This run uses the ASAP7 PDK with modified .lib files. The gates' delay, capacitance and power values were changed, so the results differ from those of the original ASAP7. The other PDK files (.lef, .gds, wire RC) are unchanged.

<file path="config.mk">
export PLATFORM = asap7
export DESIGN_NAME = seq_mult_nxn
export DESIGN_NICKNAME = d
export VERILOG_FILES = /design/src/rtl/seq_mult_nxn_pkg.sv /design/src/rtl/seq_mult_nxn_slice.sv /design/src/rtl/seq_mult_nxn.sv
export SDC_FILE = /design/constraint.sdc
export NUM_CORES = 1
export LEC_CHECK = 0
export BC_NLDM_LIB_FILES = /design/modified/asap7sc7p5t_AO_RVT_FF_nldm_211120.lib /design/modified/asap7sc7p5t_INVBUF_RVT_FF_nldm_220122.lib /design/modified/asap7sc7p5t_OA_RVT_FF_nldm_211120.lib /design/modified/asap7sc7p5t_SIMPLE_RVT_FF_nldm_211120.lib /design/modified/asap7sc7p5t_SEQ_RVT_FF_nldm_220123.lib
export BUFFER_PORTS_ARGS = -buffer_cell BUFx2_ASAP7_75t_R
export CAP_MARGIN = 20
export CORE_MARGIN = 1
export CORE_UTILIZATION = 50
export CORNER = BC
export CTS_BUF_LIST = BUFx8_ASAP7_75t_R BUFx16f_ASAP7_75t_R
export CTS_CLUSTER_DIAMETER = 15
export DETAILED_ROUTE_END_ITERATION = 6
export GPL_ROUTABILITY_DRIVEN = 0
export PLACE_DENSITY = 0.76
export SLEW_MARGIN = 20
export SYNTH_ARGS = -nofsm -noshare
export SYNTH_HDL_FRONTEND = slang
export SYNTH_SLANG_ARGS = --single-unit
</file>
<file path="constraint.sdc">
# times in ps, capacitances in fF
create_clock -name clk -period 980 [get_ports clk]
set_input_delay 196 -clock clk [delete_from_list [all_inputs] [get_ports clk]]
set_output_delay 196 -clock clk [all_outputs]
set_load 2 [all_outputs]
</file>
<file path="src/rtl/seq_mult_nxn_pkg.sv">
// Shared types and elaboration helpers for the sequential N x N multiplier.
// Holds the FSM encoding and the slice-count / counter-width calculations.
package seq_mult_pkg;

  typedef enum logic [1:0] {
    ST_IDLE = 2'b00,
    ST_CALC = 2'b01,
    ST_DONE = 2'b10
  } state_t;

  function automatic int calc_n(input int data_w, input int slice_w);
    int n;
    if (slice_w < 1) begin
      n = 1;
    end else begin
      n = data_w / slice_w;
    end
    return (n < 1) ? 1 : n;
  endfunction

  // Width of the partial-product index t = 0 .. N*N-1 (at least one bit).
  function automatic int calc_idx_w(input int n);
    return ((n * n) > 1) ? $clog2(n * n) : 1;
  endfunction

  function automatic int calc_sel_w(input int n);
    return (n > 1) ? $clog2(n) : 1;
  endfunction

endpackage

</file>
<file path="src/rtl/seq_mult_nxn_slice.sv">
// Combinational SLICE_W x SLICE_W -> 2*SLICE_W unsigned multiplier.
// Instantiated once and time-shared by seq_mult_nxn.
module slice_mult #(
  parameter int SLICE_W = 4
) (
  input  logic [SLICE_W-1:0]   i_a,
  input  logic [SLICE_W-1:0]   i_b,
  output logic [2*SLICE_W-1:0] o_p
);

  localparam int PP_W = 2 * SLICE_W;

  assign o_p = PP_W'(i_a) * PP_W'(i_b);

endmodule

</file>
<file path="src/rtl/seq_mult_nxn.sv">
// Sequential DATA_W x DATA_W multiplier built from one slice multiplier with
// shift-and-accumulate. Define SEQ_MULT_SIGNED_EN for two's-complement operands.
module seq_mult_nxn
  import seq_mult_pkg::*;
#(
  parameter int DATA_W  = 8,
  parameter int SLICE_W = 4
) (
  input  logic                clk,
  input  logic                reset,
  input  logic                start,
  input  logic [DATA_W-1:0]   dataa,
  input  logic [DATA_W-1:0]   datab,
  output logic                busy,
  output logic                done,
  output logic [2*DATA_W-1:0] product
);

  localparam int N     = calc_n(DATA_W, SLICE_W);
  localparam int NN    = N * N;
  localparam int IDX_W = calc_idx_w(N);
  localparam int SEL_W = calc_sel_w(N);
  localparam int PW    = 2 * DATA_W;
  localparam int PP_W  = 2 * SLICE_W;

  if ((SLICE_W < 1) || (DATA_W < 1) || ((DATA_W % SLICE_W) != 0)) begin : g_param_check
    $error("seq_mult_nxn: DATA_W must be a positive multiple of SLICE_W");
  end

  state_t              r_state;
  logic [DATA_W-1:0]   r_a;
  logic [DATA_W-1:0]   r_b;
  logic [PW-1:0]       r_acc;
  logic [IDX_W-1:0]    r_idx;
  logic [SEL_W-1:0]    r_i;
  logic [SEL_W-1:0]    r_j;
  logic                r_busy;
  logic                r_done;
  logic [PW-1:0]       r_product;

  logic [SLICE_W-1:0]  w_a_slice;
  logic [SLICE_W-1:0]  w_b_slice;
  logic [PP_W-1:0]     w_pp;
  logic [PW-1:0]       w_pp_shifted;
  logic [PW-1:0]       w_result;
  logic                w_last;
  logic [DATA_W-1:0]   w_a_cap;
  logic [DATA_W-1:0]   w_b_cap;

`ifdef SEQ_MULT_SIGNED_EN
  logic                r_sign;

  function automatic logic [DATA_W-1:0] magnitude(input logic [DATA_W-1:0] v);
    return v[DATA_W-1] ? (~v + DATA_W'(1'b1)) : v;
  endfunction

  assign w_a_cap  = magnitude(dataa);
  assign w_b_cap  = magnitude(datab);
  assign w_result = r_sign ? (~r_acc + PW'(1'b1)) : r_acc;
`else
  assign w_a_cap  = dataa;
  assign w_b_cap  = datab;
  assign w_result = r_acc;
`endif

  slice_mult #(
    .SLICE_W (SLICE_W)
  ) u_slice (
    .i_a (w_a_slice),
    .i_b (w_b_slice),
    .o_p (w_pp)
  );

  // Select the current operand slices and align the partial product.
  always_comb begin
    w_a_slice    = SLICE_W'(r_a >> (int'(r_i) * SLICE_W));
    w_b_slice    = SLICE_W'(r_b >> (int'(r_j) * SLICE_W));
    w_pp_shifted = PW'(w_pp) << ((int'(r_i) + int'(r_j)) * SLICE_W);
    w_last       = (r_idx == IDX_W'(NN - 1));
  end

  // Control FSM, operand capture, accumulator and registered outputs.
  always_ff @(posedge clk) begin
    if (reset) begin
      r_state   <= ST_IDLE;
      r_a       <= '0;
      r_b       <= '0;
      r_acc     <= '0;
      r_idx     <= '0;
      r_i       <= '0;
      r_j       <= '0;
      r_busy    <= 1'b0;
      r_done    <= 1'b0;
      r_product <= '0;
`ifdef SEQ_MULT_SIGNED_EN
      r_sign    <= 1'b0;
`endif
    end else begin
      r_done <= 1'b0;
      case (r_state)
        ST_IDLE: begin
          if (start) begin
            r_a     <= w_a_cap;
            r_b     <= w_b_cap;
`ifdef SEQ_MULT_SIGNED_EN
            r_sign  <= dataa[DATA_W-1] ^ datab[DATA_W-1];
`endif
            r_acc   <= '0;
            r_idx   <= '0;
            r_i     <= '0;
            r_j     <= '0;
            r_busy  <= 1'b1;
            r_state <= ST_CALC;
          end else begin
            r_state <= ST_IDLE;
          end
        end
        ST_CALC: begin
          r_acc <= r_acc + w_pp_shifted;
          if (w_last) begin
            r_idx   <= '0;
            r_i     <= '0;
            r_j     <= '0;
            r_state <= ST_DONE;
          end else begin
            r_idx <= r_idx + IDX_W'(1'b1);
            // i walks the A slices fastest; j steps once per full row.
            if (r_i == SEL_W'(N - 1)) begin
              r_i <= '0;
              r_j <= r_j + SEL_W'(1'b1);
            end else begin
              r_i <= r_i + SEL_W'(1'b1);
            end
          end
        end
        ST_DONE: begin
          r_product <= w_result;
          r_done    <= 1'b1;
          r_busy    <= 1'b0;
          r_state   <= ST_IDLE;
        end
        default: begin
          r_busy  <= 1'b0;
          r_state <= ST_IDLE;
        end
      endcase
    end
  end

  assign busy    = r_busy;
  assign done    = r_done;
  assign product = r_product;

endmodule

</file>
<file path="asap7_excerpts/config.mk">
# Some lines of asap7/config.mk
# A value set with ?= is a default, which the design's own settings replace.
export DONT_USE_CELLS          = *x1p*_ASAP7* *xp*_ASAP7*
export DONT_USE_CELLS          += SDF* ICG*
export IO_PLACER_H             ?= M4
export IO_PLACER_V             ?= M5
export MIN_ROUTING_LAYER       ?= M2
export MIN_CLK_ROUTING_LAYER   ?= M4
export MAX_ROUTING_LAYER       ?= M7
</file>
<file path="asap7_excerpts/tech.lef">
# Some lines of asap7/lef/asap7_tech_1x_201209.lef
LAYER M2
  TYPE ROUTING ;
  DIRECTION HORIZONTAL ;
  WIDTH 0.018 ;
  PITCH 0.045 0.036 ;
END M2
LAYER M3
  TYPE ROUTING ;
  DIRECTION VERTICAL ;
  PITCH 0.036 ;
  WIDTH 0.018 ;
END M3
LAYER M4
  TYPE ROUTING ;
  DIRECTION HORIZONTAL ;
  PITCH 0.048 ;
  WIDTH 0.024 ;
END M4
LAYER M5
  TYPE ROUTING ;
  DIRECTION VERTICAL ;
  PITCH 0.048 ;
  WIDTH 0.024 ;
END M5
LAYER M6
  TYPE ROUTING ;
  DIRECTION HORIZONTAL ;
  PITCH 0.064 ;
  WIDTH 0.032 ;
END M6
LAYER M7
  TYPE ROUTING ;
  DIRECTION VERTICAL ;
  PITCH 0.064 ;
  WIDTH 0.032 ;
  TYPE ROUTING ;
  DIRECTION VERTICAL ;
END M7
# Some lines of asap7/lef/asap7sc7p5t_28_R_1x_220121a.lef
SITE asap7sc7p5t
  CLASS CORE ;
  SIZE 0.054 BY 0.270 ;
END asap7sc7p5t
</file>
<file path="asap7_excerpts/setRC.tcl">
# Some lines of asap7/setRC.tcl
# Resistance in kohm and capacitance in fF, per um of wire. Final timing uses extracted values instead.
set_layer_rc -layer M2 -resistance 4.62311E-02 -capacitance 1.84542E-01
set_layer_rc -layer M3 -resistance 3.63251E-02 -capacitance 1.53955E-01
set_layer_rc -layer M4 -resistance 2.03083E-02 -capacitance 1.89434E-01
set_layer_rc -layer M5 -resistance 1.93005E-02 -capacitance 1.71593E-01
set_layer_rc -layer M6 -resistance 1.18619E-02 -capacitance 1.76146E-01
set_layer_rc -layer M7 -resistance 1.25311E-02 -capacitance 1.47030E-01
set_wire_rc -signal -resistance 3.23151E-02 -capacitance 1.73323E-01
set_wire_rc -clock -resistance 5.13971E-02 -capacitance 1.44549E-01
</file>
<file path="asap7_excerpts/modified/cells.lib">
/* modified .lib: these are not the original PDK's values */
/* Excerpt of the modified library that the flow read. It holds, for a selection of cell families,
   the type with the most instances after synthesis of the first run. It also covers part of the
   worst setup path after layout of the first run. Some of that path's arcs have their delay table,
   with only the index points near the path's slews and loads. Where several tables fit an arc's
   edges, the slowest sets its delay; tables that set no delay on this path are left out. The other
   tables are samples, cut to their first index points. All files have the units and conditions of
   the first. Everything else is left out. */
/* /design/modified/asap7sc7p5t_AO_RVT_FF_nldm_211120.lib (modified) */
library (asap7sc7p5t_AO_RVT_FF_nldm_211120) {
  delay_model : table_lookup;
  capacitive_load_unit (1,ff);
  leakage_power_unit : "1pW";
  time_unit : "1ps";
  voltage_unit : "1V";
  nom_voltage : 0.77;
  lu_table_template (delay_template_7x7_x1) {
    variable_1 : input_net_transition;
    variable_2 : total_output_net_capacitance;
  }
  cell (AO21x1_ASAP7_75t_R) {
    area : 0.08748;
    leakage_power () {
      value : 63.9718;
    }
    pin (Y) {
      direction : output;
      function : "(A1 * A2) + (B)";
      max_capacitance : 46.08;
    }
    pin (A1) {
      direction : input;
      capacitance : 0.675809;
    }
    pin (A2) {
      direction : input;
      capacitance : 0.691249;
    }
    pin (B) {
      direction : input;
      capacitance : 0.691565;
    }
  }
  cell (AOI21x1_ASAP7_75t_R) {
    area : 0.11664;
    pin (Y) {
      direction : output;
      function : "(!A1 * !B) + (!A2 * !B)";
      max_capacitance : 23.04;
      timing () {
        related_pin : "B";
        timing_sense : negative_unate;
        timing_type : combinational;
        when : "(A1 * !A2)";
        cell_rise (delay_template_7x7_x1) {
          index_1 ("10, 20");
          index_2 ("11.52, 23.04");
          values ( \
            "23.1185, 41.5067", \
            "25.0892, 43.4664" \
          );
        }
      }
    }
    pin (A1) {
      direction : input;
      capacitance : 1.35137;
    }
    pin (A2) {
      direction : input;
      capacitance : 1.18785;
    }
    pin (B) {
      direction : input;
      capacitance : 1.35337;
    }
  }
}
/* /design/modified/asap7sc7p5t_INVBUF_RVT_FF_nldm_220122.lib (modified) */
library (asap7sc7p5t_INVBUF_RVT_FF_nldm_211120) {
  lu_table_template (delay_template_7x7_x1) {
    variable_1 : input_net_transition;
    variable_2 : total_output_net_capacitance;
  }
  cell (BUFx2_ASAP7_75t_R) {
    area : 0.0729;
    leakage_power () {
      value : 121.77;
    }
    pin (Y) {
      direction : output;
      function : "A";
      max_capacitance : 92.16;
      timing () {
        related_pin : "A";
        timing_sense : positive_unate;
        timing_type : combinational;
        cell_rise (delay_template_7x7_x1) {
          index_1 ("5, 10");
          index_2 ("1.44, 2.88, 5.76");
          values ( \
            "10.6514, 12.571, 15.9749", \
            "11.9312, 13.846, 17.252" \
          );
        }
      }
    }
    pin (A) {
      direction : input;
      capacitance : 0.738614;
    }
  }
  cell (INVx1_ASAP7_75t_R) {
    area : 0.04374;
    leakage_power () {
      value : 49.2505;
    }
    pin (Y) {
      direction : output;
      function : "!A";
      max_capacitance : 46.08;
      timing () {
        related_pin : "A";
        timing_sense : negative_unate;
        timing_type : combinational;
        cell_rise (delay_template_7x7_x1) {
          index_1 ("80, 160");
          index_2 ("0.72, 1.44");
          values ( \
            "10.7419, 14.3452", \
            "14.7473, 19.5307" \
          );
        }
      }
    }
    pin (A) {
      direction : input;
      capacitance : 0.74525;
    }
  }
}
/* /design/modified/asap7sc7p5t_OA_RVT_FF_nldm_211120.lib (modified) */
library (asap7sc7p5t_OA_RVT_FF_nldm_211120) {
  lu_table_template (delay_template_7x7_x1) {
    variable_1 : input_net_transition;
    variable_2 : total_output_net_capacitance;
  }
  power_lut_template (power_template_7x7_x1) {
    variable_1 : input_transition_time;
    variable_2 : total_output_net_capacitance;
  }
  cell (OA211x2_ASAP7_75t_R) {
    area : 0.11664;
    leakage_power () {
      value : 99.9817;
    }
    pin (Y) {
      direction : output;
      function : "(A1 * B * C) + (A2 * B * C)";
      max_capacitance : 92.16;
      internal_power () {
        related_pin : "C";
        when : "(!A1 * A2 * B)";
        rise_power (power_template_7x7_x1) {
          index_1 ("5, 10");
          index_2 ("1.44, 2.88, 5.76");
          values ( \
            "0.278152, 0.285423, 0.296615", \
            "0.275572, 0.282598, 0.293886" \
          );
        }
      }
    }
    pin (A1) {
      direction : input;
      capacitance : 0.660223;
    }
    pin (A2) {
      direction : input;
      capacitance : 0.695911;
    }
    pin (B) {
      direction : input;
      capacitance : 0.533161;
    }
    pin (C) {
      direction : input;
      capacitance : 0.545658;
    }
  }
  cell (OA21x2_ASAP7_75t_R) {
    area : 0.10206;
    pin (Y) {
      direction : output;
      function : "(A1 * B) + (A2 * B)";
      max_capacitance : 92.16;
      timing () {
        related_pin : "A1";
        timing_sense : positive_unate;
        timing_type : combinational;
        cell_fall (delay_template_7x7_x1) {
          index_1 ("10, 20, 40");
          index_2 ("2.88, 5.76");
          values ( \
            "16.2235, 19.4787", \
            "17.9547, 21.1861", \
            "20.7644, 24.0978" \
          );
        }
      }
    }
    pin (A1) {
      direction : input;
      capacitance : 0.754396;
    }
    pin (A2) {
      direction : input;
      capacitance : 0.791158;
    }
    pin (B) {
      direction : input;
      capacitance : 0.776312;
    }
  }
}
/* /design/modified/asap7sc7p5t_SIMPLE_RVT_FF_nldm_211120.lib (modified) */
library (asap7sc7p5t_SIMPLE_RVT_FF_nldm_250407) {
  lu_table_template (delay_template_7x7) {
    variable_1 : input_net_transition;
    variable_2 : total_output_net_capacitance;
  }
  power_lut_template (power_template_7x7) {
    variable_1 : input_transition_time;
    variable_2 : total_output_net_capacitance;
  }
  cell (AND2x2_ASAP7_75t_R) {
    area : 0.08748;
    cell_leakage_power : 149.879;
    leakage_power () {
      value : 149.879;
    }
    pin (Y) {
      direction : output;
      function : "(A * B)";
      max_capacitance : 92.16;
    }
    pin (A) {
      direction : input;
      capacitance : 0.656011;
    }
    pin (B) {
      direction : input;
      capacitance : 0.669333;
    }
  }
  cell (AND3x1_ASAP7_75t_R) {
    area : 0.08748;
    pin (Y) {
      direction : output;
      function : "(A * B * C)";
      max_capacitance : 46.08;
      timing () {
        related_pin : "C";
        timing_sense : positive_unate;
        timing_type : combinational;
        cell_rise (delay_template_7x7) {
          index_1 ("5, 10");
          index_2 ("0.72, 1.44, 2.88");
          values ( \
            "17.8198, 20.529, 25.1592", \
            "18.5162, 21.2205, 25.8533" \
          );
        }
      }
    }
    pin (A) {
      direction : input;
      capacitance : 0.757854;
    }
    pin (B) {
      direction : input;
      capacitance : 0.710439;
    }
    pin (C) {
      direction : input;
      capacitance : 0.748684;
    }
  }
  cell (FAx1_ASAP7_75t_R) {
    area : 0.20412;
    cell_leakage_power : 164.336;
    leakage_power () {
      value : 164.336;
    }
    pin (CON) {
      direction : output;
      function : "(!A * !B) + (!A * !CI) + (!B * !CI)";
      max_capacitance : 46.08;
    }
    pin (SN) {
      direction : output;
      function : "(A * B * !CI) + (A * !B * CI) + (!A * B * CI) + (!A * !B * !CI)";
      max_capacitance : 46.08;
      timing () {
        related_pin : "CI";
        timing_sense : non_unate;
        timing_type : combinational;
        cell_fall (delay_template_7x7) {
          index_1 ("5, 10, 20");
          index_2 ("2.88, 5.76, 11.52");
          values ( \
            "34.1773, 57.0209, 102.59", \
            "35.1377, 58.0407, 103.655", \
            "37.0934, 60.0368, 105.666" \
          );
        }
      }
    }
    pin (A) {
      direction : input;
      capacitance : 2.4928;
    }
    pin (B) {
      direction : input;
      capacitance : 2.73522;
    }
    pin (CI) {
      direction : input;
      capacitance : 2.01457;
    }
  }
  cell (NAND2x1_ASAP7_75t_R) {
    area : 0.08748;
    cell_leakage_power : 78.1344;
    leakage_power () {
      value : 78.1344;
    }
    pin (Y) {
      direction : output;
      function : "(!A) + (!B)";
      max_capacitance : 46.08;
      timing () {
        related_pin : "A";
        timing_sense : negative_unate;
        timing_type : combinational;
        cell_rise (delay_template_7x7) {
          index_1 ("5, 10");
          index_2 ("0.72, 1.44");
          values ( \
            "7.83249, 9.85477", \
            "9.48792, 11.5223" \
          );
        }
      }
      internal_power () {
        related_pin : "B";
        rise_power (power_template_7x7) {
          index_1 ("5, 10");
          index_2 ("0.72, 1.44");
          values ( \
            "0.178704, 0.195382", \
            "0.162989, 0.177458" \
          );
        }
      }
    }
    pin (A) {
      direction : input;
      capacitance : 1.13293;
    }
    pin (B) {
      direction : input;
      capacitance : 1.13458;
    }
  }
  cell (NOR2x1_ASAP7_75t_R) {
    area : 0.08748;
    cell_leakage_power : 50.4602;
    leakage_power () {
      value : 50.4602;
    }
    pin (Y) {
      direction : output;
      function : "(!A * !B)";
      max_capacitance : 46.08;
      timing () {
        related_pin : "A";
        timing_sense : negative_unate;
        timing_type : combinational;
        cell_rise (delay_template_7x7) {
          index_1 ("5, 10");
          index_2 ("0.72, 1.44, 2.88");
          values ( \
            "4.11866, 5.26536, 7.50816", \
            "4.85846, 6.04176, 8.29578" \
          );
        }
      }
    }
    pin (A) {
      direction : input;
      capacitance : 1.03497;
    }
    pin (B) {
      direction : input;
      capacitance : 1.04898;
    }
  }
  cell (OR3x1_ASAP7_75t_R) {
    area : 0.08748;
    cell_leakage_power : 56.0612;
    leakage_power () {
      value : 56.0612;
    }
    pin (Y) {
      direction : output;
      function : "(A) + (B) + (C)";
      max_capacitance : 46.08;
    }
    pin (A) {
      direction : input;
      capacitance : 0.673306;
    }
    pin (B) {
      direction : input;
      capacitance : 0.631583;
    }
    pin (C) {
      direction : input;
      capacitance : 0.665656;
    }
  }
  cell (OR4x1_ASAP7_75t_R) {
    area : 0.10206;
    pin (Y) {
      direction : output;
      function : "(A) + (B) + (C) + (D)";
      max_capacitance : 46.08;
      timing () {
        related_pin : "C";
        timing_sense : positive_unate;
        timing_type : combinational;
        cell_fall (delay_template_7x7) {
          index_1 ("5, 10");
          index_2 ("0.72, 1.44");
          values ( \
            "25.5112, 28.4513", \
            "26.4225, 29.349" \
          );
        }
      }
    }
    pin (A) {
      direction : input;
      capacitance : 0.676638;
    }
    pin (B) {
      direction : input;
      capacitance : 0.632054;
    }
    pin (C) {
      direction : input;
      capacitance : 0.630704;
    }
    pin (D) {
      direction : input;
      capacitance : 0.649356;
    }
  }
  cell (XNOR2x2_ASAP7_75t_R) {
    area : 0.16038;
    cell_leakage_power : 191.413;
    leakage_power () {
      value : 191.413;
    }
    pin (Y) {
      direction : output;
      function : "(A * B) + (!A * !B)";
      max_capacitance : 92.16;
      timing () {
        related_pin : "B";
        timing_sense : negative_unate;
        timing_type : combinational;
        when : "!A";
        cell_fall (delay_template_7x7) {
          index_1 ("10, 20, 40");
          index_2 ("1.44, 2.88");
          values ( \
            "19.8353, 21.8293", \
            "21.3062, 23.3012", \
            "23.3412, 25.3179" \
          );
        }
      }
    }
    pin (A) {
      direction : input;
      capacitance : 1.28787;
    }
    pin (B) {
      direction : input;
      capacitance : 1.20706;
    }
  }
}
/* /design/modified/asap7sc7p5t_SEQ_RVT_FF_nldm_220123.lib (modified) */
library (asap7sc7p5t_SEQ_RVT_FF_nldm_220123) {
  lu_table_template (delay_template_7x7) {
    variable_1 : input_net_transition;
    variable_2 : total_output_net_capacitance;
  }
  power_lut_template (passive_power_template_7x1) {
    variable_1 : input_transition_time;
  }
  cell (DFFHQNx1_ASAP7_75t_R) {
    area : 0.2916;
    leakage_power () {
      value : 189.879;
    }
    pin (QN) {
      direction : output;
      function : "IQN";
      max_capacitance : 46.08;
      timing () {
        related_pin : "CLK";
        timing_sense : non_unate;
        timing_type : rising_edge;
        cell_fall (delay_template_7x7) {
          index_1 ("5, 10, 20, 40");
          index_2 ("11.52, 23.04");
          values ( \
            "43.6861, 61.9485", \
            "44.7003, 62.9737", \
            "46.5382, 64.7921", \
            "49.1574, 67.4201" \
          );
        }
      }
    }
    pin (CLK) {
      direction : input;
      capacitance : 0.53245;
      internal_power () {
        when : "(!D * !QN)";
        fall_power (passive_power_template_7x1) {
          index_1 ("5, 10");
          values ( \
            "0.810231, 0.803691" \
          );
        }
      }
    }
    pin (D) {
      direction : input;
      capacitance : 0.633777;
    }
    ff (IQN,IQNN) {
      clocked_on : "CLK";
      next_state : "!D";
    }
  }
}
</file>
# results with the modified .lib
Word level (Yosys, flattened, before mapping)
Index checks and enable logic that the tools add are counted.
{"block": "word_totals", "word_cells": 50, "in_bits": 19, "output_inout_bits": 18, "register_bits": 56}
{"block": "classes", "n_mul": 1, "n_addsub": 5, "eq_ne": 6, "bitwise": 1, "reduce_logical": 6, "shift": 3, "mux": 18}
{"op": "one-hot mux 16 bit (2 select lines)", "n": 1}
{"op": "adder 16 bit", "n": 1}
{"op": "2-to-1 mux 16 bit", "n": 1}
{"op": "left shift 8 x 4 -> 16 bit", "n": 1}
{"op": "right shift 8 x 3 -> 4 bit", "n": 2}
{"op": "multiplier 4 x 4 -> 8 bit", "n": 1}
{"op": "2-to-1 mux 1 bit", "n": 8}
{"op": "one-hot mux 2 bit (2 select lines)", "n": 2}
{"op": "2-to-1 mux 2 bit", "n": 3}
{"op": "one-hot mux 1 bit (2 select lines)", "n": 3}
{"op": "AND reduction 2 bit", "n": 3}
{"op": "== test 2 bit, second input constant", "n": 2}
{"op": "!= test 2 bit, second input constant", "n": 2}
{"op": "!= test 3 bit, second input constant", "n": 1}
{"op": "AND reduction 3 bit", "n": 1}
{"op": "adder 1 bit, second input constant", "n": 2}
{"op": "adder 1 x 1 -> 2 bit", "n": 1}
{"op": "adder 2 x 1 -> 2 bit, second input constant", "n": 1}
{"op": "== test 2 x 1 -> 1 bit, second input constant", "n": 1}
{"op": "zero test 2 bit", "n": 1}
{"op": "nonzero test 2 bit", "n": 1}
{"op": "NOT 1 bit", "n": 1}

Longest topological paths before layout
Gate-level depths: netlist of the first run.
{"block": "logic_depth", "depth_word": 5, "depth_mapped": 21, "mapped_depth_nobuf": 20}

Cells and area by module
From an unflattened synthesis of the first run, not the netlist that was laid out.
{"block": "unflattened", "cells_unflattened": 518, "area_unflattened_um2": 63.554}
{"mod": "seq_mult_nxn", "cells_each": 445, "seq_area_each_um2": 16.330, "n_inst": 1, "area_each_um2": 55.433}
{"mod": "slice_mult", "cells_each": 73, "seq_area_each_um2": 0.000, "n_inst": 1, "area_each_um2": 8.121}

Worst setup path after synthesis of the first run
Ideal clock, no wire load.
{"block": "synth_path", "kind": "reg-to-reg", "startpoint": "reg r_j", "endpoint": "reg r_acc[12]", "n_path_buf": 1, "period_less_slack_ps": 418.1, "required_time_ps": 972.9, "slack_ps": 561.9, "stages_incl_launch_ff": 20, "t_arrival_ps": 411.0, "setup_ps": 7.1, "cell_sequence": "DFFHQNx1 > BUFx6f > AND2x2 > AOI21x1 > AND2x2 > XNOR2x2 > XNOR2x2 > FAx1 > FAx1 > INVx1 > XNOR2x2 > XNOR2x1 > OR3x1 > AND2x2 > XNOR2x2 > OR2x2 > OR3x1 > OA21x2 > AND5x1 > OR4x1"}
{"block": "synth_between", "elab_chain_len": 5, "elab_cells_between_ends": 6, "cone_classes": "add/sub: 2; mul: 1; shift: 2; mux: 1"}
{"element": "start, declared", "line": "seq_mult_nxn.sv:36", "source": "logic [SEL_W-1:0] r_j;"}
{"element": "start signal, assigned", "line": "seq_mult_nxn.sv:130", "source": "r_j <= r_j + SEL_W'(1'b1);"}
{"element": "right shift 8 x 3 -> 4 bit", "line": "seq_mult_nxn.sv:77", "source": "w_b_slice = SLICE_W'(r_b >> (int'(r_j) * SLICE_W));"}
{"element": "multiplier 4 x 4 -> 8 bit", "line": "seq_mult_nxn_slice.sv:13", "source": "assign o_p = PP_W'(i_a) * PP_W'(i_b);"}
{"element": "left shift 8 x 4 -> 16 bit *", "line": "seq_mult_nxn.sv:78", "source": "w_pp_shifted = PW'(w_pp) << ((int'(r_i) + int'(r_j)) * SLICE_W);"}
{"element": "adder 16 bit *", "line": "seq_mult_nxn.sv:119", "source": "r_acc <= r_acc + w_pp_shifted;"}
{"element": "one-hot mux 16 bit (2 select lines) *", "line": "seq_mult_nxn.sv:100", "source": "case (r_state)"}
{"element": "end signal, assigned", "line": "seq_mult_nxn.sv:119"}
{"element": "end, declared", "line": "seq_mult_nxn.sv:33", "source": "logic [PW-1:0] r_acc;"}
Every way passes the cells marked *; elsewhere a longest branch is shown, timed or not.
A chain may end at the register's enable or synchronous reset.

Worst setup path in the final report of the first run
Ends and elaborated chain as after synthesis.

The excerpt's cells in the synthesized netlist of the first run
{"cell": "DFFHQNx1", "n": 56, "area_um2": 16.330}
{"cell": "INVx1", "n": 55, "area_um2": 2.406}
{"cell": "OA211x2", "n": 43, "area_um2": 5.016}
{"cell": "NAND2x1", "n": 42, "area_um2": 3.674}
{"cell": "AO21x1", "n": 40, "area_um2": 3.499}
{"cell": "AND2x2", "n": 36, "area_um2": 3.149}
{"cell": "OR3x1", "n": 22, "area_um2": 1.925}
{"cell": "BUFx2", "n": 21, "area_um2": 1.531}
{"cell": "AOI21x1", "n": 19, "area_um2": 2.216}
{"cell": "NOR2x1", "n": 18, "area_um2": 1.575}
{"cell": "OA21x2", "n": 17, "area_um2": 1.735}
{"cell": "XNOR2x2", "n": 15, "area_um2": 2.406}
{"cell": "OR4x1", "n": 10, "area_um2": 1.021}
{"cell": "AND3x1", "n": 10, "area_um2": 0.875}
{"cell": "FAx1", "n": 8, "area_um2": 1.633}
{"cell": "other types (29)", "n": 120, "area_um2": 17.277}
{"cell": "all cells", "n": 532, "area_um2": 66.266}

Slew, load and delay along the final worst setup path of the first run
With extracted wires. A load is pins plus wire; the timer also models wire resistance, so a delay can differ from the table's value at that load.
{"block": "layout_launch", "kind": "reg-to-reg", "launch_clock_arrival_ps": 33.4}
{"cell": "DFFHQNx1", "pins": "CLK -> QN", "edge_in_out": "rise -> fall", "wire_delay_in_ps": 0.0, "in_slew_ps": 13.6, "fanout": 12, "load_fF": 13.19, "arc_delay_ps": 47.3, "t_out_ps": 80.7}
{"cell": "AND2x2", "pins": "B -> Y", "edge_in_out": "fall -> fall", "wire_delay_in_ps": 1.2, "in_slew_ps": 51.8, "fanout": 2, "load_fF": 2.23, "arc_delay_ps": 27.9, "t_out_ps": 109.8}
{"cell": "AOI21x1", "pins": "B -> Y", "edge_in_out": "fall -> rise", "wire_delay_in_ps": 0.2, "in_slew_ps": 11.1, "fanout": 13, "load_fF": 12.04, "arc_delay_ps": 23.0, "t_out_ps": 133.1}
{"cell": "AND2x2", "pins": "A -> Y", "edge_in_out": "rise -> rise", "wire_delay_in_ps": 2.4, "in_slew_ps": 49.8, "fanout": 1, "load_fF": 2.13, "arc_delay_ps": 22.8, "t_out_ps": 158.3}
{"cell": "FAx1", "pins": "CI -> SN", "edge_in_out": "rise -> fall", "wire_delay_in_ps": 0.2, "in_slew_ps": 11.8, "fanout": 8, "load_fF": 7.50, "arc_delay_ps": 68.6, "t_out_ps": 227.1}
{"cell": "INVx1", "pins": "A -> Y", "edge_in_out": "fall -> rise", "wire_delay_in_ps": 0.9, "in_slew_ps": 96.8, "fanout": 2, "load_fF": 1.43, "arc_delay_ps": 15.4, "t_out_ps": 243.3}
{"cell": "AND2x2", "pins": "A -> Y", "edge_in_out": "rise -> rise", "wire_delay_in_ps": 0.1, "in_slew_ps": 18.9, "fanout": 2, "load_fF": 2.26, "arc_delay_ps": 19.3, "t_out_ps": 262.7}
{"cell": "AND5x1", "pins": "E -> Y", "edge_in_out": "rise -> rise", "wire_delay_in_ps": 0.3, "in_slew_ps": 12.6, "fanout": 1, "load_fF": 1.28, "arc_delay_ps": 33.0, "t_out_ps": 296.0}
{"cell": "AO31x2", "pins": "B -> Y", "edge_in_out": "rise -> rise", "wire_delay_in_ps": 0.2, "in_slew_ps": 16.5, "fanout": 2, "load_fF": 1.81, "arc_delay_ps": 13.4, "t_out_ps": 309.5}
{"cell": "OA33x2", "pins": "B3 -> Y", "edge_in_out": "rise -> rise", "wire_delay_in_ps": 0.2, "in_slew_ps": 7.0, "fanout": 3, "load_fF": 3.50, "arc_delay_ps": 17.4, "t_out_ps": 327.2}
{"cell": "OA22x2", "pins": "B1 -> Y", "edge_in_out": "rise -> rise", "wire_delay_in_ps": 0.4, "in_slew_ps": 13.1, "fanout": 2, "load_fF": 1.83, "arc_delay_ps": 15.1, "t_out_ps": 342.7}
{"cell": "AND3x1", "pins": "C -> Y", "edge_in_out": "rise -> rise", "wire_delay_in_ps": 0.2, "in_slew_ps": 8.6, "fanout": 2, "load_fF": 2.06, "arc_delay_ps": 22.9, "t_out_ps": 365.8}
{"cell": "XNOR2x2", "pins": "B -> Y", "edge_in_out": "rise -> fall", "wire_delay_in_ps": 0.2, "in_slew_ps": 18.0, "fanout": 3, "load_fF": 2.64, "arc_delay_ps": 22.6, "t_out_ps": 388.6}
{"cell": "OR2x2", "pins": "A -> Y", "edge_in_out": "fall -> fall", "wire_delay_in_ps": 0.1, "in_slew_ps": 9.1, "fanout": 1, "load_fF": 1.10, "arc_delay_ps": 17.3, "t_out_ps": 406.0}
{"cell": "OA211x2", "pins": "A2 -> Y", "edge_in_out": "fall -> fall", "wire_delay_in_ps": 0.2, "in_slew_ps": 7.2, "fanout": 3, "load_fF": 3.88, "arc_delay_ps": 21.4, "t_out_ps": 427.6}
{"cell": "OA21x2", "pins": "A1 -> Y", "edge_in_out": "fall -> fall", "wire_delay_in_ps": 0.3, "in_slew_ps": 14.1, "fanout": 3, "load_fF": 2.89, "arc_delay_ps": 16.9, "t_out_ps": 444.7}
{"cell": "AND5x1", "pins": "E -> Y", "edge_in_out": "fall -> fall", "wire_delay_in_ps": 0.1, "in_slew_ps": 9.4, "fanout": 1, "load_fF": 0.70, "arc_delay_ps": 19.3, "t_out_ps": 464.2}
{"cell": "OR4x1", "pins": "C -> Y", "edge_in_out": "fall -> fall", "wire_delay_in_ps": 0.0, "in_slew_ps": 8.8, "fanout": 1, "load_fF": 0.85, "arc_delay_ps": 26.7, "t_out_ps": 491.0}
{"block": "layout_path_end", "t_arrival_ps": 491.1, "required_time_ps": 1011.5, "slack_ps": 520.5}

# results with the modified .lib
==> impl_metrics.env, run 1 <==
export IMPL_synth_cell_types=44
export IMPL_yosys_top_cells_count="DFFHQNx1 (56), INVx1 (55), OA211x2 (43)"
export IMPL_worst_setup_path_end_kind="flop"
export IMPL_grt_ovfl_total=0
export IMPL_area_growth_synth_to_final_pct=6.53
export IMPL_p_leak_uw=0.0530
export IMPL_start_util=0.510
export IMPL_p_clk_frac=0.274
export IMPL_cp_slowest_cell="FAx1"
export IMPL_grt_max_degree=47
export IMPL_slowest_delay_ps=69
export IMPL_clkSinkCount=56
export IMPL_io_pins=37
export IMPL_post_drt_wl_per_cell_um=2.02
export IMPL_switchingPower_uw=76.0
export IMPL_path_cells="AND2x2 -> AOI21x1 -> AND2x2 -> FAx1 -> INVx1 -> AND2x2 -> AND5x1 -> AO31x2 -> OA33x2 -> OA22x2 -> AND3x1 -> XNOR2x2 -> OR2x2 -> OA211x2 -> OA21x2 -> AND5x1 -> OR4x1"
export IMPL_grt_pass1_vias=4532
export IMPL_max_cap_violations=0
export IMPL_rsz0062_at_grt="no"
export IMPL_num_rows=42
export IMPL_htree_levels=2
export IMPL_vias_per_cell=7.70
export IMPL_yosysMostFrequentCell="DFFHQNx1"
export IMPL_ctsHoldBuffers=0
export IMPL_coreArea_sq_um=130
export IMPL_io_buffers=36
export IMPL_cts_tree="built"
export IMPL_drtAntennaViolNets=0
export IMPL_diodes=0
export IMPL_critPathArrivalTime_ps=491
export IMPL_crit_required_ps=1012
export IMPL_cts_max_path_buffers=2
export IMPL_p_seq_frac=0.450
export IMPL_hold_viol=0
export IMPL_die_area_sq_um=183
export IMPL_slew_viol_final=0
export IMPL_min_path_type="reg2reg"
export IMPL_path_class="reg2reg"
export IMPL_synth_seq_cells=56
export IMPL_drive_gt1_frac=0.387
export IMPL_status="complete, no violations"
export IMPL_drt_iter0_markers=149
export IMPL_intPower_uw=159
export IMPL_layout_nets=577
export IMPL_slew_headroom=0.262
export IMPL_syn_area_sq_um=66.3
export IMPL_root_buffer="BUFx8"
export IMPL_firstDrtPassIters=4
export IMPL_cts_made_buffers=5
export IMPL_via_count=4890
export IMPL_crit_fanout=13
export IMPL_whs_path_depth=1
export IMPL_power_density_mw_per_mm2=3320
export IMPL_finalClockSkew_ps=3.35
export IMPL_synth_top_area_frac=0.246
export IMPL_syn_inst=532
export IMPL_start_kind="flop"
export IMPL_syn_area_per_cell_sq_um=0.125
export IMPL_die_x_um=13.5
export IMPL_synthTopCellsByArea="DFFHQNx1 (25%), OA211x2 (7.6%), NAND2x1 (5.5%), AO21x1 (5.3%), AND2x2 (4.8%)"
export IMPL_min_period_over_period=0.469
export IMPL_post_dp_hpwl_um=1030
export IMPL_grt_pass1_wl_um=2110
export IMPL_clock_fmax_mhz=2180
export IMPL_clock_latency_ps=35
export IMPL_drc=0
export IMPL_synth_ff_type="DFFHQNx1"
export IMPL_drt_total_wl_um=1280
export IMPL_fin_crit_ps=460
export IMPL_die_y_um=13.5
export IMPL_setup_tns_ps=0
export IMPL_cp_common_cell="AND2x2"
export IMPL_finalSetupViolCount=0
export IMPL_yosys_warnings=1
export IMPL_r2r_cells=17
export IMPL_cts_resized_gates=0
export IMPL_peakVddDrop_v=0.00102
export IMPL_synthesis_nets=559
export IMPL_holdWs_ps=28.4
export IMPL_swShare=0.324
export IMPL_async_flop_share=0
export IMPL_yosysSeqAreaShare=0.246
export IMPL_tightest_slew_ps=236
export IMPL_grt_usage=0.0885
export IMPL_pwr_share_comb=0.276
export IMPL_cts_setup_buffers=0
export IMPL_synth_area_leader_cell="DFFHQNx1"
export IMPL_path_clk_slew_ps=14
-- power groups by stage --
stage / clock, uW / combinational (uW) / sequential [uW]
after floorplan: 0 / 60.9 / 107
after global placement: 0 / 63.6 / 109
after detailed placement: 0 / 64.4 / 109
after CTS: 65.0 / 64.6 / 106
after global routing: 67.3 / 67.2 / 106
final: 64.3 / 64.7 / 106
-- path summary, 6_finish.rpt --
check | startpoint | end | slack (ps)
worst max-delay path | r_j | r_acc[12] | 520
worst min-delay path | r_acc[5] | r_acc[5] | 28
worst max register to register | r_j | r_acc[12] | 520
worst min register to register | r_acc[5] | r_acc[5] | 28
-- layout make-up --
type	count	area (sq um)
Clock buffer	6	1.20
Clock inverter	2	0.175
Fill cell	643	59.2
Inverter	57	2.55
Multi-Input combinational cell	394	45.3
Sequential cell	56	16.3
Tap cell	84	2.45
Timing Repair Buffer	36	2.62
-- critical path, delay by kind of cell, from the launching register on --
family                     cells  cell delay [ps]
xor gates and xnor gates       1               23
adders and majority gates      1               69
AOI/OAI and AO/OA              6              107
buffers and inverters          1               15
and+or+nand+nor                8              189
DFF                            1               47
-- per-stage QoR --
step	worst slack [ps]	area (sq um)	total power [uW]	util	cells
floorplan	562	66.3	168	-	532
global placement	529	69.2	172	0.533	627
detailed placement	519	69.2	173	0.533	627
CTS	522	70.6	235	0.544	635
global route	508	70.6	240	0.544	635
finish	520	70.6	235	0.544	635
-- routing by layer --
| layer | up-vias | wire [um] | track usage |
|---|---|---|---|
| M5 | 0 | 21 | 0.0171 |
| M6 | 0 | 0 | 0 |
| M7 | - | 0 | 0 |
| M3 | 242 | 672 | 0.192 |
| M4 | 26 | 95 | 0.0205 |
| M1 | 1920 | - | - |
| M2 | 2702 | 494 | 0.197 |
-- sequential cells by signal (all words and copies together), names as in the netlist --
name / count
busy: 1
done: 1
product: 16
r_a: 8
r_acc: 16
r_b: 8
r_i: 1
r_idx: 2
r_j: 1
r_state: 2
-- cells by family (layout without fill, tap and decap cells) --
| logic type | after synthesis | in the layout | share of synthesized area |
|---|---|---|---|
| buffers and inverters | 82 | 101 | 0.0704 |
| AOI/OAI and AO/OA | 181 | 181 | 0.342 |
| adders and majority gates | 16 | 16 | 0.0405 |
| and+or+nand+nor | 173 | 173 | 0.242 |
| xor gates and xnor gates | 24 | 24 | 0.0592 |
| DFF | 56 | 56 | 0.246 |
-- layout by cell type (no fill, tap or decap), types with 5 or more instances in the layout --
| cell type | synthesis | final |
|---|---|---|
| FAx1 | 8 | 8 |
| DFFHQNx1 | 56 | 56 |
| OA211x2 | 43 | 43 |
| AO21x1 | 40 | 40 |
| OR3x1 | 22 | 22 |
| AO221x1 | 6 | 6 |
| OA31x2 | 5 | 5 |
| BUFx2 | 21 | 36 |
| AOI21x1 | 19 | 19 |
| XNOR2x2 | 15 | 15 |
| AO211x2 | 10 | 10 |
| OR4x1 | 10 | 10 |
| NOR2x1 | 18 | 18 |
| AND3x1 | 10 | 10 |
| NOR3x1 | 5 | 5 |
| INVx1 | 55 | 55 |
| OA21x2 | 17 | 17 |
| XNOR2x1 | 5 | 5 |
| BUFx8 | 0 | 5 |
| AO32x1 | 10 | 10 |
| OR2x2 | 15 | 15 |
| AND2x2 | 36 | 36 |
| MAJx2 | 8 | 8 |
| AND4x1 | 7 | 7 |
| NAND2x1 | 42 | 42 |
No activity file was read; power rests on OpenSTA's default activity.
==> inputs of run 2 (changes only) <==
--- a/config.mk
+++ b/config.mk
@@ -15,7 +15,7 @@
 export CTS_CLUSTER_DIAMETER = 15
 export DETAILED_ROUTE_END_ITERATION = 6
 export GPL_ROUTABILITY_DRIVEN = 0
-export PLACE_DENSITY = 0.76
+export PLACE_DENSITY = 0.79
 export SLEW_MARGIN = 20
 export SYNTH_ARGS = -nofsm -noshare
 export SYNTH_HDL_FRONTEND = slang
==> constraint.sdc (replaced) <==
# times in ps, capacitances in fF
create_clock -name clk -period 416 [get_ports clk]
set_input_delay 83.2 -clock clk [delete_from_list [all_inputs] [get_ports clk]]
set_output_delay 83.2 -clock clk [all_outputs]
set_load 2 [all_outputs]
# results with the modified .lib
==> impl_metrics.env, run 2 (synthesis gave the netlist of run 1 again) <==
export IMPL_min_period_over_period=0.942
export IMPL_slew_headroom=0.698
export IMPL_register_area_sq_um=16.3
export IMPL_hold_viol=0
export IMPL_num_rows=42
export IMPL_crit_buf_inv=3
export IMPL_clkSinkCount=56
export IMPL_slew_viol_final=0
export IMPL_start_util=0.510
export IMPL_setup_tns_ps=0
export IMPL_rsz0062_at_grt="no"
export IMPL_holdWs_ps=28.4
export IMPL_path_clk_slew_ps=14
export IMPL_final_common_cell="DFFHQNx1"
export IMPL_finalClockSkew_ps=3.48
export IMPL_ctsHoldBuffers=0
export IMPL_final_cell_mix="DFFHQNx1 (56), INVx1 (55), OA211x2 (43)"
export IMPL_place_ws_ps=23.9
export IMPL_coreArea_sq_um=130
export IMPL_via_count=4923
export IMPL_die_area_sq_um=183
export IMPL_layout_nets=591
export IMPL_post_drt_wl_per_cell_um=1.93
export IMPL_finalSetupViolCount=0
export IMPL_cp_slowest_cell="DFFHQNx1"
export IMPL_root_buffer="BUFx8"
export IMPL_start_kind="flop"
export IMPL_crit_fanout=8
export IMPL_path_class="reg2reg"
export IMPL_clock_fmax_mhz=2550
export IMPL_firstDrtPassIters=4
export IMPL_crit_required_ps=448
export IMPL_place_inst=641
export IMPL_cts_max_path_buffers=2
export IMPL_htree_levels=2
export IMPL_status="complete, no violations"
export IMPL_cts_resized_gates=0
export IMPL_vias_per_cell=7.59
export IMPL_area_growth_synth_to_final_pct=8.74
export IMPL_cp_common_cell="AND2x2"
export IMPL_min_path_type="reg2reg"
export IMPL_r2r_cells=19
export IMPL_cts_tree="built"
export IMPL_r2r_end="r_acc[12]"
export IMPL_path_cells="AND2x2 -> AOI21x1 -> BUFx3 -> AND2x2 -> AND2x2 -> FAx1 -> BUFx3 -> FAx1 -> INVx1 -> XNOR2x2 -> XNOR2x1 -> OR3x1 -> AND2x2 -> XNOR2x2 -> OR2x2 -> OR3x1 -> OA21x2 -> AND5x1 -> OR4x1"
export IMPL_multi_input_area_sq_um=45.3
export IMPL_grt_ovfl_total=0
export IMPL_worstHoldStart="r_acc[5]"
export IMPL_critPathArrivalTime_ps=424
export IMPL_power_density_mw_per_mm2=7790
export IMPL_cts_made_buffers=5
export IMPL_timing_rr_start="r_j"
export IMPL_die_y_um=13.5
export IMPL_instances_no_fill=649
export IMPL_fin_crit_ps=392
export IMPL_cp_top_family="simple AND/OR/NAND/NOR gates"
export IMPL_drc=0
export IMPL_fin_ws_ps=24.2
export IMPL_grt_max_degree=46
export IMPL_clock_latency_ps=34
export IMPL_drive_gt1_frac=0.402
export IMPL_drtAntennaViolNets=0
export IMPL_whs_path_depth=1
export IMPL_tightest_slew_ps=96.7
export IMPL_p_leak_uw=0.0549
export IMPL_drt_total_wl_um=1260
export IMPL_hold_end="r_acc[5]"
export IMPL_grt_pass1_wl_um=2080
export IMPL_cts_setup_buffers=0
export IMPL_drt_iter0_markers=128
export IMPL_grt_usage=0.0867
export IMPL_nFillCells=650
export IMPL_r2r_slack_ps=24
export IMPL_worst_setup_path_end_kind="flop"
export IMPL_slowest_delay_ps=36
export IMPL_io_pins=37
export IMPL_die_x_um=13.5
export IMPL_diodes=0
export IMPL_peakVddDrop_v=0.00301
export IMPL_max_cap_violations=0
export IMPL_post_dp_hpwl_um=1010
export IMPL_grt_pass1_vias=4491
export IMPL_io_buffers=36
run 2: layout make-up:
type	instances	share of cell area
Clock inverter	2	0.00567
Tap cell	84	0.0340
Clock buffer	6	0.0166
Multi-Input combinational cell	394	0.628
Inverter	57	0.0354
Sequential cell	56	0.227
Timing Repair Buffer	50	0.0534
run 2: metal layers:
metal | part of all wire | up-vias | routed length, um | GRT usage
M7 | 0 | - | 0 | 0
M6 | 0 | 0 | 0 | 0
M5 | 0.013 | 0 | 16 | 0.0152
M4 | 0.082 | 21 | 103 | 0.0250
M3 | 0.53 | 258 | 669 | 0.189
M2 | 0.37 | 2694 | 466 | 0.189
M1 | - | 1950 | - | -
run 2: worst register-to-register path, stage by stage (launching register included):
cell      delay [ps]
DFFHQNx1          36
AND2x2            23
AOI21x1            7
BUFx3             16
AND2x2            23
AND2x2            21
FAx1              21
BUFx3             15
FAx1              11
INVx1              9
XNOR2x2           21
XNOR2x1           16
OR3x1             28
AND2x2            21
XNOR2x2           16
OR2x2             21
OR3x1             23
OA21x2            16
AND5x1            20
OR4x1             26
run 2: report_power, final:
| part | switching [uW] | total, uW | internal [uW] |
|---|---|---|---|
| logic | 93.0 | 161 | 67.9 |
| clock network | 78.0 | 153 | 75.2 |
| registers | 10.6 | 247 | 237 |
run 2: how the worst max path moves through the flow:
stage               startpoint   endpoint  slack, ps  cells past startpoint
global placement           r_i  r_acc[14]         30                     19
finish                     r_j  r_acc[12]         24                     19
CTS                        r_j  r_acc[12]         27                     19
global route               r_j  r_acc[12]         15                     19
floorplan                  r_j  r_acc[12]          2                     19
detailed placement         r_j  r_acc[12]         24                     19
run 2: metrics by stage:
stage	util	total power (uW)	area [sq um]
floorplan	-	395	66.3
global placement	0.543	413	70.5
detailed placement	0.543	415	70.5
CTS	0.555	563	72.1
global route	0.555	575	72.1
finish	0.555	561	72.1
